### src/rtl/q_6_23_beh_counter.sv
// Modulo-MODULUS up-counter (default modulo-12) with count enable and terminal-count flag.
// Optional build macro Q_6_23_Y_GATED_EN: when defined, y is the Mealy carry-out
// (terminal count AND cnt_en) so counters can be ripple-cascaded; when undefined,
// y is the Moore terminal-count flag.
// MODULUS legal range 2..16; RESET_VALUE must be below MODULUS.
module q_6_23_beh_counter #(
  parameter int unsigned MODULUS     = 12,
  parameter int unsigned RESET_VALUE = 0
) (
  input  logic       clk,
  input  logic       rstb,
  input  logic       cnt_en,
  output logic [3:0] count,
  output logic       y
);

  localparam logic [3:0] MaxVal   = 4'(MODULUS - 1);
  localparam logic [3:0] ResetVal = 4'(RESET_VALUE);
  // Five bits so MODULUS == 16 does not alias to zero in the illegal-code compare.
  localparam logic [4:0] ModWide  = 5'(MODULUS);

  logic [3:0] count_q;
  logic [3:0] count_d;
  logic       illegal;
  logic       at_max;

  assign illegal = ({1'b0, count_q} >= ModWide);
  assign at_max  = (count_q == MaxVal);

  // Next-state: hold when disabled, wrap at the terminal value, recover illegal codes to 0.
  always_comb begin
    count_d = count_q;
    if (cnt_en) begin
      if (illegal || at_max) begin
        count_d = 4'd0;
      end else begin
        count_d = count_q + 4'd1;
      end
    end
  end

  // State register with synchronous active-low reset taking priority over enable.
  always_ff @(posedge clk) begin
    if (!rstb) begin
      count_q <= ResetVal;
    end else begin
      count_q <= count_d;
    end
  end

  assign count = count_q;

  // Illegal codes never equal MaxVal, so y is low for them in both builds.
`ifdef Q_6_23_Y_GATED_EN
  assign y = at_max & cnt_en;
`else
  assign y = at_max;
`endif

endmodule

### config.mk
export PLATFORM = asap7
export DESIGN_NAME = q_6_23_beh_counter
export DESIGN_NICKNAME = d
export VERILOG_FILES = /design/src/rtl/q_6_23_beh_counter.sv
export SDC_FILE = /design/constraint.sdc
export NUM_CORES = 1
export LEC_CHECK = 0
export ABC_AREA = 1
export BUFFER_PORTS_ARGS = -buffer_cell BUFx2_ASAP7_75t_R
export CORE_AREA = 1 1 5.1 5.3
export CORNER = BC
export CTS_BUF_LIST = BUFx8_ASAP7_75t_R
export DETAILED_ROUTE_END_ITERATION = 10
export DIE_AREA = 0 0 6.1 6.3
export PLACE_DENSITY = 0.55
export SLEW_MARGIN = 30
export SYNTH_ARGS = -nofsm -noshare
export SYNTH_HDL_FRONTEND = slang
export SYNTH_SLANG_ARGS = --single-unit
export TNS_END_PERCENT = 10
### constraint.sdc
# times in ps, capacitances in fF
create_clock -name clk -period 100 [get_ports clk]
set_input_delay 20 -clock clk [delete_from_list [all_inputs] [get_ports clk]]
set_output_delay 20 -clock clk [all_outputs]
set_load 10 [all_outputs]
# Word-level counts from Yosys, hierarchy flattened
# Index checks and enable logic that the tools add are counted.
# Widths: inputs -> output; s select.
word_totals:
  reg_bits: 4
  latchBits: 0
  mem_bits_rw: 0
  rom_bits: 0
  inputBits: 3
  out_inout_bits: 5
  wordCells: 6
  n_memories: 0
op_classes:
  addsub: 1
  multipliers: 0
  n_div: 0
  order_cmp: 1
  n_eq_ne: 1
  shift: 0
  muxes: 1
  bitwise_logic: 0
  reduce_logical: 1
ops:
  columns: ["operator", "n"]
  rows:
  - ["$add 4x1->4 const B", 1]
  - ["$eq 4x4->1 const B", 1]
  - ["$ge 4x4->1 const B", 1]
  - ["$mux 4", 1]
  - ["$logic_or 1x1->1", 1]

# Longest topological paths before layout
# Gate-level depths: netlist of run 1.
logic_depth:
  ltp_word: 3
  mapped_depth: 5
  depth_no_buf: 5

# Worst setup path before layout of run 1
# OpenSTA, ideal clock, no wires.
synth_path:
  path_kind: "reg-to-output"
  from: "reg count_q[3], in the netlist count[3]"
  to: "out y"
  arrival_ps: 122.7
  t_required_ps: 80.0
  slack_ps: -42.7
  path_stages_with_launch: 3
  n_path_buf: 0
  cell_sequence: "DFFHQNx1 -> INVx3 -> AND3x1"
synth_via:
  elab_chain_len: 1
synth_lines:
  columns: ["element", "line_no", "source"]
  rows:
  - ["start, declared", "22", "logic [3:0] count_q;"]
  - ["start signal, assigned", "45", "count_q <= ResetVal;"]
  - ["start signal, assigned", "47", "count_q <= count_d;"]
  - ["$eq 4x4->1", "28", "assign at_max = (count_q == MaxVal);"]
  - ["end, declared", "14", "output logic y"]
# Every way passes these cells.

# Final worst setup path of run 1
# Same ends and word-level chain as after synthesis.

==> results by group, run 1 <==
Clocking
  – Clock transition at the registers of the reported paths: 7 ps
  – Clock Tree Buf Depth: 2
  – CTS sink cnt: 4
  – CTS tree: built
  – Clock latency at the later pin of the worst-skew pair: 31 ps
  – Num CTS Buffers: 3
  – H-tree levels: 1
  – Hold_buf cts: 0
  – Clk Tree Root Cell: BUFx8

STA
  – Slew @ Worst Pin: 27.29 ps
  – Period utilization: 1.416
  – Fin Setup TNS: -241.2 ps
  – RSZ-0062 raised after global routing: yes
  – Final Skew: 0.7075 ps
  – Final hold slack: around 4.2 ps
  – Maximum clock frequency: approximately 7100 MHz
  – Min Tclk post-route: between 100 and 150 ps
  – Rel. slew slack: 0.9147
  – Final WS setup: -41.61 ps
  – Fin. Hold Viols: 0
  – Max Slew Vio Count: 0
  – Setup violations, final: 9

Layout
  – Final instance area: 7.509 µm²
  – Commonest non-fill, non-tap cells in the layout: 8 x BUFx3, 5 x BUFx6f, 4 x AOI21x1
  – Layout cell share with drive strength beyond 1: 0.6667
  – N_diodes: 0
  – Max reg flops: 4
  – Most common cell after layout, fill and taps aside: BUFx3
  – Layout area overhead: 99.59%
  – Final core occ: 0.4578
  – Final net count: 55
  – Fillers: 90

Setup path
  – Worst setup EP type: primary output
  – Worst setup SP type: register
  – WS Path Type: reg2out
  – Worst Path Arrival: 122 ps
  – Crit path max fanout: 2
  – CP required: about 80 ps

Placed design
  – Placed Area: 6.167 µm²
  – Pre-CTS setup slack: -21.16 ps
  – Input/output buffers: 7
  – Placer congestion estimate: 0.4577
  – Post-DP HPWL: 60.50 µm

Status
  – Failing checks: negative setup slack
  – Status: finished with violations

Floorplanning
  – Row count: 15
  – Initial Util: 0.2294
  – DIE WIDTH: between 6 and 7 µm
  – Core ar.: 16.40 µm²
  – Die footprint: ~38 µm²
  – Top Ports: 8
  – Die Span Y: 6.300 µm

Routing
  – Drt via density: 3.914
  – 1st-iter DRT viols: 0
  – Per-cell routed wire length: roughly 0.85 µm
  – Final ANT Viol Nets: 0
  – DRC errors left: 0
  – Vias: around 320
  – Total wire length: 69 µm
  – DR pass1 iterations: 1

Yosys
  – Cell area after synthesis: 3.762 µm²
  – Synth unique cells: 16
  – Post-Syn Nets: 33
  – FF+latch count, synth: 4
  – Synth warn: 1
  – Synth Instances: 30
  – Sequential area share after synthesis: 0.3101
  – Syn avg cell area: 0.1254 µm²

Power and ir drop
  – Peak VDD IR: 6177 µV
  – Leakage power: about 5.9 nW
  – PD cells: 38950 nW/µm²

Hold path
  – Hold Path Class: in2reg

Global route
  – Largest net degree at the start of global routing: 5
  – First-pass GRT wire length: 124 µm
  – GRT overflow: 0
  – Number of global-route vias before repair: about 360
  – Gr usage total: 0.02789

Flow run
  – Max-capacitance violation count: 0
## final cells by class
cell class / count / area, µm² / share of cell area
Tap cell: 30 / 0.8748 / 0.1165
Inverter: 6 / 0.4520 / 0.06019
Clock buffer: 3 / 0.5249 / 0.06990
Multi-Input combinational cell: 20 / 2.333 / 0.3107
Clock inverter: 1 / 0.04374 / 0.005825
Timing Repair Buffer: 17 / 2.100 / 0.2796
Sequential cell: 4 / 1.181 / 0.1573
## routing by layer
layer | vias to the layer above | global-route usage | wire, µm
M7 | - | 0 | 0
M3 | 13 | 0.04963 | 34
M4 | 12 | 0.01606 | 4
M5 | 0 | 0.02829 | 6
M1 | 137 | - | -
M6 | 0 | 0 | 0
M2 | 155 | 0.04504 | 24
## per-stage QoR
step / power, W / instances
after floorplan: 0.00009953 / 30
after global placement: 0.0001149 / 76
after detailed placement: 0.0001149 / 76
after CTS: 0.0002917 / 81
after global routing: 0.0003001 / 81
final: 0.0002925 / 81
## synth_stat cells
| library cell | count | share of area |
|---|---|---|
| NOR2x2 | 2 | 0.078 |
| NAND2x2 | 1 | 0.039 |
| NAND3x1 | 1 | 0.043 |
| INVx2 | 2 | 0.031 |
| INVx3 | 3 | 0.058 |
| DFFHQNx1 | 4 | 0.31 |
| OA21x2 | 2 | 0.054 |
| OAI21x1 | 2 | 0.062 |
| AND3x1 | 1 | 0.023 |
| AOI21x1 | 4 | 0.12 |
| AND3x2 | 1 | 0.027 |
| AO21x1 | 1 | 0.023 |
| AND2x2 | 1 | 0.023 |
| INVx1 | 1 | 0.012 |
| NAND2x1 | 2 | 0.047 |
| NOR2x1 | 2 | 0.047 |
## power breakdown
| group | switching, W | total (W) | internal [W] | leakage, nW |
|---|---|---|---|---|
| clock | 0.0000323 | 0.000169 | 0.000137 | 0.473 |
| sequential | 0.00000303 | 0.0000678 | 0.0000648 | 0.697 |
| combinational | 0.0000291 | 0.0000554 | 0.0000263 | 4.78 |
| total | 0.0000644 | 0.000292 | 0.000228 | 5.95 |
## logic make-up (layout without fill, tap and decap cells)
| group | count (synthesis) | count (layout) | share of synthesized area |
|---|---|---|---|
| flip-flops | 4 | 4 | 0.3101 |
| AO/OA/AOI/OAI | 9 | 9 | 0.2636 |
| buffers and inverters | 6 | 27 | 0.1008 |
| AND/OR/NAND/NOR | 11 | 11 | 0.3256 |
## timing repair
action	CTS	global route
setup endpoints to repair	9	9
setup buffers	1	0
pin swaps	2	0
gates resized for setup	19	2
## path summary, 6_finish.rpt
path / startpoint / end / slack [ps] / depth (start not counted)
worst min register to register: count[3]$_SDFFE_PN0P_ / count[3]$_SDFFE_PN0P_ / 68 / 4
worst min-delay path: rstb / count[1]$_SDFFE_PN0P_ / 4 / 2
worst max-delay path: count[3]$_SDFFE_PN0P_ / y / -42 / 3
worst max register to register: count[3]$_SDFFE_PN0P_ / count[2]$_SDFFE_PN0P_ / -19 / 5
## critical path, stage by stage, from the launching register on
cell and delay (ps):
DFFHQNx2 46, INVx4 8, AND3x4 20, BUFx6f 16
Note: power is estimated with default switching activity, not from simulation.
==> run 2: changes to the inputs <==
- CTS_CLUSTER_DIAMETER: not set -> 15
- HOLD_SLACK_MARGIN: not set -> 8.0
==> results by group, run 2 (synthesis gave the netlist of run 1 again) <==
Placed design
  – Post-DP HPWL: 60.50 µm
  – Input/output buffers: 7
  – Placer congestion estimate: 0.4577

Routing
  – M3 wire length: 33 µm
  – Vias: 320
  – Final ANT Viol Nets: 0
  – Total wire length: around 70 µm
  – Per-cell routed wire length: between 0.8 and 0.9 µm
  – DR WL M4: 4 µm
  – M2 wire length: 24 µm
  – DRC errors left: 0
  – DR pass1 iterations: 1
  – Drt via density: 3.902
  – 1st-iter DRT viols: 0

Global route
  – Largest net degree at the start of global routing: 5
  – First-pass GRT wire length: 127 µm
  – GRT overflow: 0
  – Number of global-route vias before repair: 363
  – Gr usage total: 0.02847

Setup path
  – Worst setup SP type: register
  – Crit-path slowest cell: DFFHQNx2
  – Worst Path Arrival: 122 ps
  – Worst Setup SP: count[3]$_SDFFE_PN0P_
  – Crit path max fanout: 2
  – CP required: ~80 ps
  – Cells along the critical path: INVx4, AND3x4, BUFx6f
  – Worst path max stage delay: 46 ps
  – Worst setup EP type: primary output
  – WS Path Type: reg2out
  – Reg-to-Reg Start: count[3]$_SDFFE_PN0P_

Clocking
  – Clock latency at the later pin of the worst-skew pair: 31 ps
  – H-tree levels: 1
  – Clock Tree Buf Depth: 2
  – Clock transition at the registers of the reported paths: 7 ps
  – Num CTS Buffers: 3
  – CTS sink cnt: 4
  – CTS tree: built
  – Clk Tree Root Cell: BUFx8

Layout
  – Commonest non-fill, non-tap cells in the layout: 8 x BUFx3, 6 x BUFx6f, 4 x AOI21x1
  – Sequential cell area: 1.181 µm²
  – Multi-input gate area: 2.333 µm²
  – Final net count: 56
  – Layout cell share with drive strength beyond 1: 0.6731
  – Final core occ: 0.4551
  – Most common cell after layout, fill and taps aside: BUFx3
  – Fillers: 93
  – N_diodes: 0
  – Layout area overhead: 98.43%
  – Max reg flops: 4

STA
  – Slew @ Worst Pin: between 20 and 30 ps
  – Final Skew: 0.7075 ps
  – Setup violations, final: 9
  – Period utilization: 1.416
  – Fin. Hold Viols: 0
  – Final WS setup: -41.61 ps
  – Fin Setup TNS: -240.5 ps
  – Min Tclk post-route: approximately 140 ps
  – Maximum clock frequency: 7062 MHz
  – RSZ-0062 raised after global routing: yes
  – Max Slew Vio Count: 0
  – Rel. slew slack: 0.9147

Floorplanning
  – Top Ports: 8
  – Die Span Y: 6.300 µm
  – Initial Util: 0.2294
  – Core ar.: 16.40 µm²
  – Row count: 15
  – Die footprint: 38.43 µm²
  – DIE WIDTH: around 6.1 µm

Power and ir drop
  – Clock power frac: 0.583
  – PD cells: 38880 nW/µm²
  – Combinational group share of total power: 0.183
  – Sw frac: 0.2206
  – Leakage power: 5.858 nW
  – Total chip power: 0.0002902 W
  – Peak VDD IR: 6371 µV
  – Internal Power: 0.0002262 W
  – NetSw: 0.00006404 W
  – Flop pwr share: 0.234

Hold path
  – Hold Path Class: in2reg
  – Hold Crit Start: cnt_en

Flow run
  – Max-capacitance violation count: 0

Status
  – Status: finished with violations
  – Failing checks: negative setup slack
[run 2: cell types whose count changed in the layout (fill, tap and decap cells not counted), sizes merged]
cell / before / now
BUF: 20 / 21
[run 2: area by class of cell]
type,count,share of cell area
multi-input cells,20,0.3125
flip-flops and latches,4,0.1582
inverters,6,0.06055
clock buffers,3,0.07031
clock inverters,1,0.005859
well taps,30,0.1172
repair buffers,18,0.2754
[run 2: repair_timing]
| action | 4_1_cts | 5_1_grt |
|---|---|---|
| resized for setup | 19 | 1 |
| hold buffers | 1 | 0 |
| gates cloned | 0 | 0 |
| setup buffers | 1 | 0 |
| hold endpoints to repair | 2 | 0 |
| pin swaps | 2 | 0 |
| setup endpoints to repair | 9 | 9 |
[run 2: worst paths after layout]
kind                           end  slack, ps  cells past startpoint
min reg2reg  count[3]$_SDFFE_PN0P_         68                      4
max                              y        -42                      3
max reg2reg  count[2]$_SDFFE_PN0P_        -19                      5
min          count[1]$_SDFFE_PN0P_         11                      3
[run 2: critical path: cells and delay by family (launching register included)]
kind,cells,cell delay (ps)
simple gates,1,20
buf+inv,2,24
flops,1,46
[run 2: per-stage QoR]
stage / cell area, µm² / hold slack (ps) / cells / worst slack (ps)
floorplan: 3.937 / 20.72 / 30 / -21.26
global placement: 6.167 / 36.60 / 76 / -20.75
detailed placement: 6.167 / 36.61 / 76 / -21.16
CTS: 7.450 / 11.47 / 82 / -42.17
global route: 7.465 / 13.11 / 82 / -43.48
finish: 7.465 / 11.48 / 82 / -41.61
[run 2: layer usage]
| metal | part of all wire | vias up | GRT usage |
|---|---|---|---|
| M2 | 0.34 | 156 | 0.04606 |
| M4 | 0.057 | 12 | 0.01491 |
| M6 | 0 | 0 | 0 |
| M5 | 0.11 | 0 | 0.03156 |
| M1 | - | 139 | - |
| M3 | 0.47 | 13 | 0.04963 |
| M7 | 0 | - | 0 |
[run 2: power by group through the flow]
stage	Combinational [W]	Sequential (W)	Clock [W]
2_1_floorplan	0.0000285	0.0000710	0
3_3_place_gp	0.0000457	0.0000691	0
5_1_grt	0.0000551	0.0000679	0.000175
4_1_cts	0.0000535	0.0000679	0.000171
6_report	0.0000532	0.0000678	0.000169
3_5_place_dp	0.0000457	0.0000692	0
==> run 3: changes to the inputs <==
- TNS_END_PERCENT: 10 -> not set
==> results by group, run 3 (synthesis gave the netlist of run 1 again) <==
Clocking
  – Clock latency at the later pin of the worst-skew pair: between 30 and 40 ps
  – Num CTS Buffers: 3
  – CTS tree: built
  – H-tree levels: 1
  – Clock transition at the registers of the reported paths: 7 ps
  – CTS sink cnt: 4
  – Clock Tree Buf Depth: 2
  – Clk Tree Root Cell: BUFx8

Global route
  – Gr usage total: 0.02730
  – GRT overflow: 0
  – Number of global-route vias before repair: about 360
  – Largest net degree at the start of global routing: 6
  – First-pass GRT wire length: 125 µm

STA
  – Min Tclk post-route: 142.9 ps
  – Final hold slack: 11.42 ps
  – Fin. Hold Viols: 0
  – RSZ-0062 raised after global routing: yes
  – Max Slew Vio Count: 0
  – Final WS setup: -42.92 ps
  – Slew @ Worst Pin: 25.68 ps
  – Final Skew: between 0.7 and 0.8 ps
  – Setup violations, final: 9
  – Period utilization: 1.429
  – Rel. slew slack: 0.9197
  – Maximum clock frequency: around 7000 MHz

Placed design
  – Placed Area: approximately 6.2 µm²
  – Post-DP HPWL: 59.40 µm
  – Input/output buffers: 7
  – Placer congestion estimate: around 0.46
  – Inst Count DP: 75

Hold path
  – Hold Path Class: in2reg

Power and ir drop
  – Leakage power: about 5.9 nW
  – PD cells: ~39000 nW/µm²
  – Combinational group share of total power: 0.187
  – Peak VDD IR: 6282 µV
  – Clock power frac: 0.578
  – Flop pwr share: 0.235
  – Internal Power: 0.0002277 W
  – NetSw: 0.00006341 W
  – Sw frac: 0.2179

Floorplanning
  – Die Span Y: 6.300 µm
  – DIE WIDTH: 6.100 µm
  – Row count: 15
  – Top Ports: 8
  – Die footprint: 38.43 µm²
  – Core ar.: 16.40 µm²
  – Initial Util: 0.2294

Layout
  – Layout area overhead: 99.98%
  – Commonest non-fill, non-tap cells in the layout: 8 x BUFx6f, 8 x BUFx3, 4 x AOI21x1
  – Final net count: 57
  – Fillers: 90
  – Max reg flops: 4
  – Multi-input gate area: around 2.3 µm²
  – Layout cell share with drive strength beyond 1: 0.7170
  – Sequential cell area: between 1 and 1.5 µm²
  – Layout Cells excl Fill: 83
  – Final instance area: 7.523 µm²
  – N_diodes: 0

Routing
  – M3 wire length: roughly 37 µm
  – DR WL M4: ~2 µm
  – M2 wire length: 23 µm
  – DRC errors left: 0
  – Per-cell routed wire length: a little over 0.8 µm
  – 1st-iter DRT viols: 4
  – Final ANT Viol Nets: 0
  – DR pass1 iterations: 2
  – Total wire length: 67 µm
  – Vias: 306
  – Drt via density: 3.687

Setup path
  – WS Path Type: reg2out
  – Worst setup SP type: register
  – Worst Path Arrival: 123 ps
  – CP required: 80 ps
  – Worst setup EP type: primary output
  – Crit path max fanout: 3

Flow run
  – Max-capacitance violation count: 0

Status
  – Status: finished with violations
  – Failing checks: negative setup slack
[run 3: through the flow]
| stage | total power [W] | setup TNS, ps | worst slack (ps) | utilization |
|---|---|---|---|---|
| floorplan | 0.0001005 | -66.20 | -21.26 | - |
| global placement | 0.0001151 | -123.0 | -21.66 | 0.3778 |
| detailed placement | 0.0001151 | -124.0 | -22.15 | 0.3778 |
| CTS | 0.0002931 | -245.2 | -42.83 | 0.4622 |
| global route | 0.0002955 | -265.5 | -45.61 | 0.4587 |
| finish | 0.0002911 | -244.4 | -42.92 | 0.4587 |
[run 3: layer usage]
metal	share of wire	track usage	vias to the layer above
M7	0	0	-
M6	0	0	0
M5	0.060	0.02285	0
M4	0.030	0.008028	9
M3	0.55	0.05533	12
M2	0.34	0.04694	144
M1	-	-	141
[run 3: worst paths after layout]
path | startpoint | end | slack (ps) | cells after the start
hold / removal | cnt_en | count[1]$_SDFFE_PN0P_ | 11 | 3
setup reg to reg | count[1]$_SDFFE_PN0P_ | count[3]$_SDFFE_PN0P_ | -20 | 7
hold reg to reg | count[3]$_SDFFE_PN0P_ | count[3]$_SDFFE_PN0P_ | 69 | 4
setup / recovery | count[3]$_SDFFE_PN0P_ | y | -43 | 3
[run 3: final cells by class]
| class | instances | area share |
|---|---|---|
| Inverter | 6 | 0.06008 |
| Clock buffer | 3 | 0.06977 |
| Timing Repair Buffer | 19 | 0.2771 |
| Tap cell | 30 | 0.1163 |
| Sequential cell | 4 | 0.1609 |
| Multi-Input combinational cell | 20 | 0.3101 |
| Clock inverter | 1 | 0.005814 |
[run 3: power groups by stage]
stage	Clock (W)	Sequential, W	Combinational, W
2_1_floorplan	0	0.0000718	0.0000287
3_3_place_gp	0	0.0000697	0.0000454
3_5_place_dp	0	0.0000697	0.0000454
4_1_cts	0.000170	0.0000684	0.0000550
5_1_grt	0.000171	0.0000685	0.0000562
6_report	0.000168	0.0000683	0.0000544
[run 3: critical path, cell delays in order, from the launching register on]
cell      delay [ps]
DFFHQNx2          46
INVx4              9
AND3x4            20
BUFx6f            15
[run 3: what timing repair did]
| action | CTS | global route |
|---|---|---|
| gates resized for setup | 18 | 0 |
| setup buffers | 3 | 1 |
| hold buffers | 1 | 0 |
| hold endpoints to repair | 1 | 0 |
| endpoints found under the setup margin | 9 | 9 |
| pin swaps | 6 | 2 |
